File: config.mk
export PLATFORM = asap7
export DESIGN_NAME = gf_inv_seq
export DESIGN_NICKNAME = d
export VERILOG_FILES = /design/src/rtl/gf_inv_seq.sv
export SDC_FILE = /design/constraint.sdc
export NUM_CORES = 1
export LEC_CHECK = 0
export ABC_AREA = 1
export BUFFER_PORTS_ARGS = -buffer_cell BUFx3_ASAP7_75t_R
export CAP_MARGIN = 20
export CORE_ASPECT_RATIO = 1.2
export CORE_MARGIN = 1.5
export CORE_UTILIZATION = 64
export CORNER = TC
export CTS_CLUSTER_SIZE = 20
export DETAILED_ROUTE_END_ITERATION = 16
export MAX_ROUTING_LAYER = M5
export PLACE_DENSITY = 0.8
export SYNTH_ARGS = -nofsm -noshare
export SYNTH_HDL_FRONTEND = slang
export SYNTH_SLANG_ARGS = --single-unit
File: constraint.sdc
# times in ps, capacitances in fF
create_clock -name clk -period 760 [get_ports clk]
set_input_delay 38 -clock clk [delete_from_list [all_inputs] [get_ports clk]]
set_output_delay 38 -clock clk [all_outputs]
set_load 5 [all_outputs]
File: src/rtl/gf_inv_seq.sv
// Sequential GF(2^8) inverse: a^254 by seven square-and-multiply steps, one
// operand in flight, fixed 7-cycle compute latency, result held until taken.

module gf_mul #(
  parameter logic [7:0] POLY = 8'h1B
) (
  input  logic [7:0] a_i,
  input  logic [7:0] b_i,
  output logic [7:0] p_o
);

  logic [7:0] shifted;

  // Walk the bits of b, keeping a*x^i reduced so nothing exceeds 8 bits.
  always_comb begin
    p_o     = 8'h00;
    shifted = a_i;
    for (int i = 0; i < 8; i++) begin
      if (b_i[i]) p_o = p_o ^ shifted;
      shifted = {shifted[6:0], 1'b0} ^ (shifted[7] ? POLY : 8'h00);
    end
  end

endmodule

module gf_inv_seq #(
  parameter logic [7:0] POLY = 8'h1B
) (
  input  logic       clk,
  input  logic       rst,
  input  logic       in_valid,
  output logic       in_ready,
  input  logic [7:0] in_data,
  output logic       out_valid,
  input  logic       out_ready,
  output logic [7:0] out_data
);

  typedef enum logic [1:0] {IDLE, BUSY, DONE} state_t;

  state_t     state_q, state_d;
  logic [7:0] sq_q, sq_d;
  logic [7:0] acc_q, acc_d;
  logic [2:0] cnt_q, cnt_d;
  logic [7:0] out_q, out_d;
  logic [7:0] sq_sq;
  logic [7:0] acc_s;

  gf_mul #(.POLY(POLY)) u_square (.a_i(sq_q), .b_i(sq_q),  .p_o(sq_sq));
  gf_mul #(.POLY(POLY)) u_accum  (.a_i(acc_q), .b_i(sq_sq), .p_o(acc_s));

  always_ff @(posedge clk or posedge rst) begin
    if (rst) begin
      state_q <= IDLE;
      sq_q    <= 8'h00;
      acc_q   <= 8'h01;
      cnt_q   <= 3'd0;
      out_q   <= 8'h00;
    end else begin
      state_q <= state_d;
      sq_q    <= sq_d;
      acc_q   <= acc_d;
      cnt_q   <= cnt_d;
      out_q   <= out_d;
    end
  end

  // Step k squares to a^(2^k) and folds it into acc; after 7 steps
  // acc = a^(2+4+...+128) = a^254.
  always_comb begin
    state_d = state_q;
    sq_d    = sq_q;
    acc_d   = acc_q;
    cnt_d   = cnt_q;
    out_d   = out_q;
    case (state_q)
      IDLE: begin
        if (in_valid) begin
          sq_d    = in_data;
          acc_d   = 8'h01;
          cnt_d   = 3'd0;
          state_d = BUSY;
        end
      end
      BUSY: begin
        sq_d  = sq_sq;
        acc_d = acc_s;
        cnt_d = cnt_q + 3'd1;
        if (cnt_q == 3'd6) begin
          out_d   = acc_s;
          cnt_d   = 3'd0;
          state_d = DONE;
        end
      end
      DONE: begin
        if (out_ready) state_d = IDLE;
      end
      default: state_d = IDLE;
    endcase
  end

  assign in_ready  = (state_q == IDLE);
  assign out_valid = (state_q == DONE);
  assign out_data  = out_q;

endmodule

Word level (Yosys, flattened, before mapping)
Index checks and enable logic that the tools add are counted.
Widths: inputs -> output; s select.
{ "word_totals": {"ff_bits": 29, "latchBits": 0, "mem_bits_rw": 0, "rom_bits": 0, "output_inout_bits": 10, "elab_cells": 86, "mem_count": 0} }
{ "op_classes": {"addsub": 1, "n_mul": 0, "n_div": 0, "n_lt_le_gt_ge": 0, "eq_ne": 6, "shift": 0, "n_mux": 41, "n_bitwise": 28, "reduce_logical": 5} }
{ "ops": {"columns": ["op", "count"], "rows": [
  ["$xor 8x8->8", 28],
  ["$mux 8", 18],
  ["$mux 5", 14],
  ["$pmux 8 s2", 2],
  ["$mux 2", 3],
  ["$mux 3", 2],
  ["$pmux 2 s3", 1],
  ["$pmux 3 s2", 1],
  ["$ne 2x2->1 const B", 2],
  ["$reduce_and 2->1", 2],
  ["$add 3x1->3 const B", 1],
  ["$eq 3x3->1 const B", 1],
  ["$reduce_and 3->1", 1],
  ["$eq 2x1->1 const B", 1],
  ["$eq 2x2->1 const B", 1],
  ["$logic_not 2->1", 1],
  ["$ne 2x1->1 const B", 1],
  ["$reduce_bool 2->1", 1]
]} }

Longest topological paths before layout
Gate-level depths: netlist of the first run.
{ "depth": {"depth_word": 32, "mapped_depth": 17} }

Cells and area by module
Synthesis of the first run repeated with hierarchy kept, for this count alone.
{ "hier_totals": {"cells_unflattened": 656, "area_unflattened_um2": 77.682} }
{ "modules_own_cells": {"columns": ["module", "instances", "cells_per_inst", "area_each_um2"], "rows": [
  ["gf_mul (u_square)", 1, 251, 28.023],
  ["gf_mul (u_accum)", 1, 244, 27.104],
  ["gf_inv_seq", 1, 161, 22.555]
]} }

Worst setup path after synthesis of the first run
OpenSTA, ideal clock, no wires.
{ "synth_path": {"path_type": "register to register", "from": "reg sq_q[2]", "to": "reg out_q[2] (netlist: out_data[2])", "setup_time_ps": 22.6, "arrival_ps": 419.0, "required_ps": 737.4, "slack_ps": 318.4, "stages_incl_launch_ff": 17, "period_less_slack_ps": 441.6, "path_cell_list": "DFFASRHQNx1 -> BUFx6f -> XOR2x2 -> NAND2x2 -> XOR2x2 -> NOR2x1 -> OAI21x1 -> INVx1 -> OAI21x1 -> AOI21x1 -> XOR2x2 -> INVx1 -> AOI21x1 -> INVx2 -> AOI21x1 -> OAI21x1 -> NAND2x1"} }
{ "synth_between": {"elab_chain_cells": 26} }
{ "synth_rtl": {"columns": ["element", "line", "source"], "rows": [
  ["from (decl)", "42", "logic [7:0] sq_q, sq_d;"],
  ["from (signal assigned)", "61", "sq_q <= sq_d;"],
  ["$mux 8 or $xor 8x8->8 (tied branches)", "19, 20", null],
  ["$xor 8x8->8, on equally long branches", "19, 20", null],
  ["$mux 8 or $xor 8x8->8 (tied branches)", "19, 20", null],
  ["$xor 8x8->8, on equally long branches", "19, 20", null],
  ["$mux 8 or $xor 8x8->8 (tied branches)", "19, 20", null],
  ["$xor 8x8->8 or $mux 5 (tied branches)", "19, 20", null],
  ["$mux 8 or $xor 8x8->8 (tied branches)", "19, 20", null],
  ["$xor 8x8->8", "19", "if (b_i[i]) p_o = p_o ^ shifted;"],
  ["(+10 left out)", null, null],
  ["$xor 8x8->8", "19", null],
  ["$mux 8", "19", null],
  ["$xor 8x8->8", "19", null],
  ["$mux 8", "19", null],
  ["$xor 8x8->8", "19", null],
  ["$mux 8", "19", null],
  ["$xor 8x8->8", "19", null],
  ["$mux 8 *", "19", null],
  ["to (signal assigned)", "64", "out_q <= out_d;"],
  ["to (decl)", "45", "logic [7:0] out_q, out_d;"]
]} }
Mark *: on every way between the ends. The rest lies on a longest branch, timed or not.
A chain may end at the register's enable or synchronous reset.

Worst setup path after layout of the first run
{ "layout_path": {"from": "reg sq_q[5]", "to": "reg out_q[3] (netlist: out_data[3])"} }
{ "layout_between": {"elab_chain_cells": 29} }
{ "layout_rtl": {"columns": ["element", "line", "source"], "rows": [
  ["$xor 8x8->8 (2 in series)", "20", "shifted = {shifted[6:0], 1'b0} ^ (shifted[7] ? POLY : 8'h00);"],
  ["$mux 5", "20", null],
  ["$xor 8x8->8", "20", null],
  ["$xor 8x8->8", "19", null],
  ["$mux 8", "19", null],
  ["$xor 8x8->8", "19", null],
  ["$mux 8", "19", null],
  ["$xor 8x8->8", "19", null],
  ["(+12 left out)", null, null],
  ["$xor 8x8->8", "19", null],
  ["$mux 8", "19", null],
  ["$xor 8x8->8", "19", null],
  ["$mux 8", "19", null],
  ["$xor 8x8->8", "19", null],
  ["$mux 8", "19", null],
  ["$xor 8x8->8", "19", null],
  ["$mux 8 *", "19", null]
]} }
Marked as above.

==> flow_metrics.tcl, run 1 <==
set metrics [dict create \
    fin_worst_skew_ps 3.096 \
    clockBufferDepth 2 \
    drc 0 \
    period_share_pct 73.45 \
    fin_ws_ps 201.7 \
    worst_pin_slew_ps 168.9 \
    crit_type "reg -> reg" \
    via_per_inst 6.690 \
    wl_per_cell_um 1.852 \
    die_y_um 14.11 \
    globalRouteOverflowTotal 0 \
    first_global_vias 4162 \
    grt.m3_usage_pct 19.95 \
    dpl_cell_area_um2 69.33 \
    start_util_pct 65.98 \
    cts_inserted_buffers 5 \
    clkTransAtPathRegs_ps 19 \
    setup_viol 0 \
    htreeDepth 2 \
    io_pins 22 \
    fin_area_um2 70.09 \
    max_freq_mhz 1791 \
    design.core.area_um2 99.73 \
    io_buffers 21 \
    use_m2_pct 19.18 \
    top_usage_layer "M3" \
    grtUsagem4_pct 1.247 \
    min_delay_path_depth 3 \
    worst_ep_arrival_time_ps 593 \
    dp.final_hpwl_um 996.4 \
    syn_inst 533 \
    ctsResizeCount 0 \
    drive_gt1_share_pct 31.71 \
    m4_length_um 78 \
    grt_max_degree 30 \
    endpoint_kind "flop" \
    rsz0062_at_grt "false" \
    grt_pass1_wl_mm 1.972 \
    worstPathMaxFanout 15 \
    postCtsSetupBuffers 0 \
    synth_warnings 1 \
    outcome "completed" \
    antenna_cells 0 \
    final.setup.tns_ps 0 \
    hold_buffers 0 \
    gp_congestion 0.6068 \
    hold_path_class "in -> reg" \
    critPathRequiredTime_ps 795 \
    finalHoldViolCount 0 \
    post-synth-top-area-cell "XOR2x2" \
    vias 4375 \
    syn_to_final_growth_pct 6.514 \
    fin_crit_ps 558.3 \
    synthesis.area_um2 65.80 \
    m2_length_um 454 \
    relSlewSlack_pct 47.23 \
    nets 586 \
    cts.sinks 29 \
    synth_top_cells_by_area "XOR2x2 (19%), DFFASRHQNx1 (17%), NAND2x1 (10%)" \
    finalWirelength_mm 1.211 \
    final_max_slew_viol_count 0 \
    synth_top_area_share_pct 19.50 \
    maxCapViolCount 0 \
    ff2ff_path_depth 14 \
    place_ws_ps 205.5 \
    ys_types 33 \
    clk_latency_ps 54 \
    nFillCells 548 \
    grt_usage_pct 11.46 \
    rows 40 \
    dr.pass1.iters 4 \
    cts_root_buffer "BUFx4" \
    seq_area_frac_synth_pct 16.71 \
    ys_seq_elements 29 \
    drtIter0Drc 90 \
    wl_m3_um 659 \
    postRouteAntennaNets 0 \
    avgSynthCellArea_um2 0.1235 \
    cts_tree "done" \
    die_w_um 12.26 \
    cp-start-kind "flop" \
    post-route-util_pct 70.28 \
    die-area_um2 172.9 \
]
layout by cell type, fill, tap and decap left out:
| cell | synthesis | layout |
|---|---|---|
| AOI21x1 | 45 | 45 |
| INVx1 | 63 | 63 |
| XNOR2x1 | 2 | 2 |
| XNOR2x2 | 24 | 24 |
| XOR2x2 | 80 | 80 |
| NOR2x2 | 2 | 2 |
| BUFx4 | 0 | 5 |
| AND2x2 | 19 | 19 |
| TIEHIx1 | 1 | 29 |
| AND2x4 | 1 | 1 |
| AO221x1 | 1 | 1 |
| AO32x1 | 2 | 2 |
| AO21x1 | 19 | 19 |
| NOR2x1 | 55 | 55 |
| NAND2x2 | 8 | 8 |
| INVx2 | 5 | 5 |
| NAND2x1 | 76 | 76 |
| OAI21x1 | 39 | 39 |
| AO22x1 | 3 | 3 |
| DFFASRHQNx1 | 29 | 29 |
| NOR3x1 | 5 | 5 |
| OR3x1 | 3 | 3 |
| AND4x1 | 1 | 1 |
| OR2x2 | 2 | 2 |
| BUFx2 | 6 | 1 |
| XOR2x1 | 4 | 4 |
| NAND3x2 | 2 | 2 |
| BUFx8 | 0 | 1 |
| OA21x2 | 10 | 10 |
| AND3x1 | 6 | 6 |
| NAND3x1 | 10 | 10 |
| BUFx3 | 2 | 22 |
cells by family after synthesis:
| logic type | share of synthesized area (%) |
|---|---|
| simple gates | 28.54 |
| buf+inv | 7.600 |
| other cells | 0.06647 |
| xor+xnor | 26.94 |
| flops | 16.71 |
| compound gates | 20.14 |
state kept, by name, summed over array words and instances, names as in the netlist:
register  cells
acc_q         8
cnt_q         3
out_data      8
sq_q          8
state_q       2
critical path: stages, from the launching register on:
cell and delay (ps):
DFFASRHQNx1 127, INVx1 70, NAND2x1 44, AOI21x1 26
XOR2x2 46, INVx1 10, NAND2x1 33, AND2x2 36
NOR2x1 18, XOR2x2 38, OAI21x1 13, AND2x2 23
AOI21x1 18, OAI21x1 17, NAND2x2 16
path summary, 6_finish.rpt:
| path | start | end | slack, ps |
|---|---|---|---|
| setup reg to reg | sq_q[5] | out_data[3] | 202 |
| hold / removal | out_ready | state_q[1] | 7 |
| min in group asynchronous | rst | cnt_q[0] | 15 |
| max in group asynchronous | rst | acc_q[0] | 693 |
| hold reg to reg | out_data[0] | out_data[0] | 71 |
| setup / recovery | sq_q[5] | out_data[3] | 202 |
cell type report:
type | count | area (um2) | area share [%]
multi-input cells | 419 | 49.76 | 71.00
inverters | 68 | 3.047 | 4.348
tie cells | 29 | 1.268 | 1.810
flip-flops and latches | 29 | 10.99 | 15.69
well taps | 80 | 2.333 | 3.328
clock buffers | 7 | 0.7582 | 1.082
repair buffers | 22 | 1.925 | 2.746
synthesized netlist by cell type:
cell type    instances
AOI21x1             45
NAND2x1             76
OA21x2              10
NAND3x2              2
AO21x1              19
INVx1               63
XOR2x2              80
AO32x1               2
NOR3x1               5
INVx2                5
NAND2x2              8
BUFx2                6
DFFASRHQNx1         29
NOR2x2               2
OR2x2                2
NOR2x1              55
AND4x1               1
AO221x1              1
NAND3x1             10
AND2x4               1
BUFx6f               4
OR3x1                3
XOR2x1               4
BUFx3                2
TIEHIx1              1
BUFx12f              2
XNOR2x2             24
OAI21x1             39
BUFx4f               2
AO22x1               3
AND2x2              19
AND3x1               6
XNOR2x1              2
per-stage QoR:
step	std cells	hold slack, ps
4_1_cts	654	6.042
6_report	654	6.584
2_1_floorplan	561	50.38
3_5_place_dp	647	66.30
3_3_place_gp	647	65.29
5_1_grt	654	4.437
metal layers:
metal,vias up,part of all wire [%]
M4,14,6.4
M1,1711,-
M2,2458,37
M6,0,0
M7,-,0
M3,192,54
M5,0,1.5
Power of run 1 is not shown: default switching activity piles up to over one toggle a cycle in this logic, so the estimate is an artifact.
==> run 2, diff against run 1 <==
Settings changed: CORE_UTILIZATION 64 to 57, PLACE_DENSITY 0.8 to 0.76.
Clock period 760 ps to 487 ps, I/O delays scaled along.
==> flow_metrics.tcl, run 2 (synthesized netlist as in run 1, its figures left out) <==
set metrics [dict create \
    outcome "completed" \
    dr.pass1.iters 4 \
    grt_pass1_wl_mm 2.027 \
    wl_per_cell_um 1.865 \
    drtIter0Drc 55 \
    die_y_um 14.77 \
    design.core.area_um2 113.5 \
    worst_pin_slew_ps 124.0 \
    nets 615 \
    endpoint_kind "flop" \
    layout_commonest_cell "XOR2x2" \
    mostFrequentLayoutCells "XOR2x2 (80), NAND2x1 (76), INVx1 (62), NOR2x1 (55), AOI21x1 (45)" \
    maxCapViolCount 0 \
    ff2ff_path_depth 13 \
    io_pins 22 \
    final.setup.tns_ps 0 \
    dp.final_hpwl_mm 1.068 \
    clk_latency_ps 54 \
    max_freq_mhz 2105 \
    first_global_vias 4204 \
    via_per_inst 6.395 \
    drc 0 \
    final_max_slew_viol_count 0 \
    postRouteAntennaNets 0 \
    cts_tree "done" \
    clockBufferDepth 2 \
    finalWirelength_mm 1.285 \
    die-area_um2 189.2 \
    multi_input_comb_area_um2 49.76 \
    cts.sinks 29 \
    globalRouteOverflowTotal 0 \
    clkTransAtPathRegs_ps 19 \
    min_delay_path_depth 4 \
    fin_area_um2 73.08 \
    fin_worst_skew_ps 2.941 \
    regArea_um2 10.99 \
    syn_to_final_growth_pct 11.06 \
    hold_ws_ps 7.520 \
    grt_usage_pct 10.79 \
    critPathRequiredTime_ps 521 \
    worstPathMaxFanout 8 \
    nFillCells 590 \
    io_buffers 21 \
    finalHoldViolCount 0 \
    cts_root_buffer "BUFx4" \
    dpl_cell_area_um2 70.82 \
    crit_type "reg -> reg" \
    rsz0062_at_grt "false" \
    cts_inserted_buffers 5 \
    fin_crit_ps 475.0 \
    start_util_pct 57.99 \
    vias 4406 \
    worst_ep_arrival_time_ps 509 \
    relSlewSlack_pct 61.26 \
    cp-start-kind "flop" \
    grt_max_degree 30 \
    drive_gt1_share_pct 35.16 \
    htreeDepth 2 \
    gp_congestion 0.6395 \
    setup_viol 0 \
    rrSetupSlack_ps 12 \
    period_share_pct 97.53 \
    rows 43 \
    die_w_um 12.81 \
    antenna_cells 0 \
    hold_path_class "in -> reg" \
]
[run 2: changes by cell type in the layout (fill, tap and decap cells not counted), sizes merged]
| cell | change |
|---|---|
| BUF | +29 |
[run 2: area by class of cell]
class	count	share of cell area, %
inverter	68	4.190
multi-input combinational	419	68.10
timing repair buffer	51	6.464
clock buffer	7	1.038
sequential	29	15.04
tie	29	1.736
tap	86	3.432
[run 2: routing by layer]
| metal | wire length (um) | global-route usage [%] | part of all wire (%) | vias up |
|---|---|---|---|---|
| M7 | 0 | - | 0 | - |
| M6 | 0 | - | 0 | 0 |
| M5 | 17 | 1.484 | 1.3 | 0 |
| M4 | 87 | 1.046 | 6.8 | 16 |
| M3 | 679 | 18.43 | 53 | 193 |
| M2 | 500 | 18.72 | 39 | 2430 |
| M1 | - | - | - | 1767 |
[run 2: timing repair]
action | in CTS | in global routing
hold buffers | 2 | 0
endpoints found under the hold margin | 8 | 0
resized for setup | 0 | 1
endpoints found under the setup margin | 0 | 12
setup buffers | 0 | 14
[run 2: final timing paths]
| kind | start | to |
|---|---|---|
| max in group asynchronous | rst | acc_q[0] |
| min in group asynchronous | rst | sq_q[3] |
| max | sq_q[7] | acc_q[1] |
| min | in_data[7] | sq_q[7] |
| max reg2reg | sq_q[7] | acc_q[1] |
| min reg2reg | out_data[6] | out_data[6] |
[run 2: critical path, stage by stage (launching register included)]
cell and delay, ps:
DFFASRHQNx1 72, BUFx6f 30, XOR2x2 50, NAND2x1 15, XOR2x2 37, XNOR2x2 38, XOR2x2 38, OAI21x1 36
AOI21x1 36, XOR2x1 34, NAND2x1 14, AOI21x1 15, NOR2x1 19, OAI21x1 15
[run 2: metrics by stage]
step	util (%)	setup slack, ps	cells
3_3_place_gp	62.41	11.83	666
2_1_floorplan	-	45.38	561
6_report	64.40	12.00	689
5_1_grt	64.40	0.2569	689
4_1_cts	63.20	3.381	675
3_5_place_dp	62.41	4.016	666
Power of run 2 is left out for the same reason.
==> run 3, diff against run 2 <==
Settings changed: GPL_TIMING_DRIVEN set to 0.
==> flow_metrics.tcl, run 3 (synthesized netlist as in run 1, its figures left out) <==
set metrics [dict create \
    outcome "completed" \
    start_util_pct 57.99 \
    cts_inserted_buffers 5 \
    fin_crit_ps 475.0 \
    cp-start-kind "flop" \
    cp-startpoint "sq_q[3]" \
    worstPathMaxFanout 7 \
    post-route-util_pct 64.67 \
    period_share_pct 97.53 \
    crit_type "reg -> reg" \
    relSlewSlack_pct 23.40 \
    worst_ep_arrival_time_ps 512 \
    final_max_slew_viol_count 0 \
    clk_latency_ps 54 \
    layout_commonest_cell "XOR2x2" \
    clkTransAtPathRegs_ps 19 \
    hold_path_startpoint "in_data[6]" \
    hold_path_class "in -> reg" \
    finalWirelength_mm 1.228 \
    rsz0062_at_grt "false" \
    wl_per_cell_um 1.790 \
    hold_ws_ps 4.743 \
    drc 0 \
    worst_pin_slew_ps 245.1 \
    grt_pass1_wl_mm 2.024 \
    drive_gt1_share_pct 35.33 \
    syn_to_final_growth_pct 11.52 \
    mostFrequentLayoutCells "XOR2x2 (80), NAND2x1 (74), INVx1 (63), NOR2x1 (55), AOI21x1 (45)" \
    endpoint_kind "flop" \
    reg2reg_from "sq_q[3]" \
    max_freq_mhz 2105 \
    final.setup.tns_ps 0 \
    nets 611 \
    grt_usage_pct 10.66 \
    grt_max_degree 30 \
    io_buffers 21 \
    first_global_vias 4193 \
    cts_root_buffer "BUFx4" \
    dp.final_hpwl_mm 1.020 \
    clockBufferDepth 2 \
    rows 43 \
    cts.sinks 29 \
    fin_cells 686 \
    gp_congestion 0.6186 \
    vias 4359 \
    nFillCells 614 \
    drtIter0Drc 68 \
    design.core.area_um2 113.5 \
    finalHoldViolCount 0 \
    antenna_cells 0 \
    placed_cells 668 \
    postRouteAntennaNets 0 \
    fin_worst_skew_ps 3.101 \
    globalRouteOverflowTotal 0 \
    critPathRequiredTime_ps 524 \
    htreeDepth 2 \
    die-area_um2 189.2 \
    die_y_um 14.77 \
    maxCapViolCount 0 \
    cts_tree "done" \
    dr.pass1.iters 4 \
    via_per_inst 6.354 \
    io_pins 22 \
    die_w_um 12.81 \
    setup_viol 0 \
]
-- run 3: changes by cell type in the layout (fill, tap and decap cells not counted), sizes merged --
cell	before	now
INV	68	69
BUF	58	54
-- run 3: worst paths after layout --
path / end / cells after the start / slack [ps]
max reg2reg: out_data[3] / 13 / 12
max in group asynchronous: acc_q[0] / 2 / 366
min: sq_q[6] / 3 / 5
min reg2reg: out_data[1] / 3 / 71
max: out_data[3] / 13 / 12
min in group asynchronous: sq_q[7] / 2 / 23
-- run 3: repair_timing --
action,CTS,global route
endpoints found under the hold margin,1,0
setup buffers,0,9
hold buffers,1,0
setup endpoints to repair,0,13
resized for setup,0,4
-- run 3: metal layers --
layer	share of wire, %	GRT usage [%]	vias to the layer above	wire [um]
M7	0	-	-	0
M6	0	-	0	0
M5	1.3	1.484	0	16
M4	5.1	1.277	12	63
M3	54	18.59	144	665
M2	39	17.84	2443	483
M1	-	-	1760	-
-- run 3: cell type report --
type                       instances  area (um2)  area share (%)
multi-input combinational        419       50.02           68.17
sequential                        29       10.99           14.98
inverter                          68       3.047           4.153
timing repair buffer              31       2.756           3.755
tap                               86       2.508           3.417
buffer                            16       1.954           2.662
tie                               29       1.268           1.729
clock buffer                       7      0.7582           1.033
clock inverter                     1     0.07290         0.09934
-- run 3: critical path, cell delays in order (launching register included) --
cell,delay [ps]
DFFASRHQNx1,83
XOR2x2,64
NAND2x2,21
XOR2x2,41
XNOR2x2,37
NAND2x1,30
AND2x2,40
NOR2x1,18
XOR2x2,38
OAI21x1,13
AND2x2,23
AOI21x1,18
OAI21x1,16
NAND2x2,14
-- run 3: stage by stage --
| stage | setup slack (ps) | instance area (um2) |
|---|---|---|
| after floorplan | 45.38 | 67.02 |
| after global placement | 13.14 | 71.37 |
| after detailed placement | 5.556 | 71.37 |
| after CTS | 7.271 | 72.27 |
| after global routing | 0.4978 | 73.38 |
| final | 12.03 | 73.38 |
Power of run 3 is left out for the same reason.
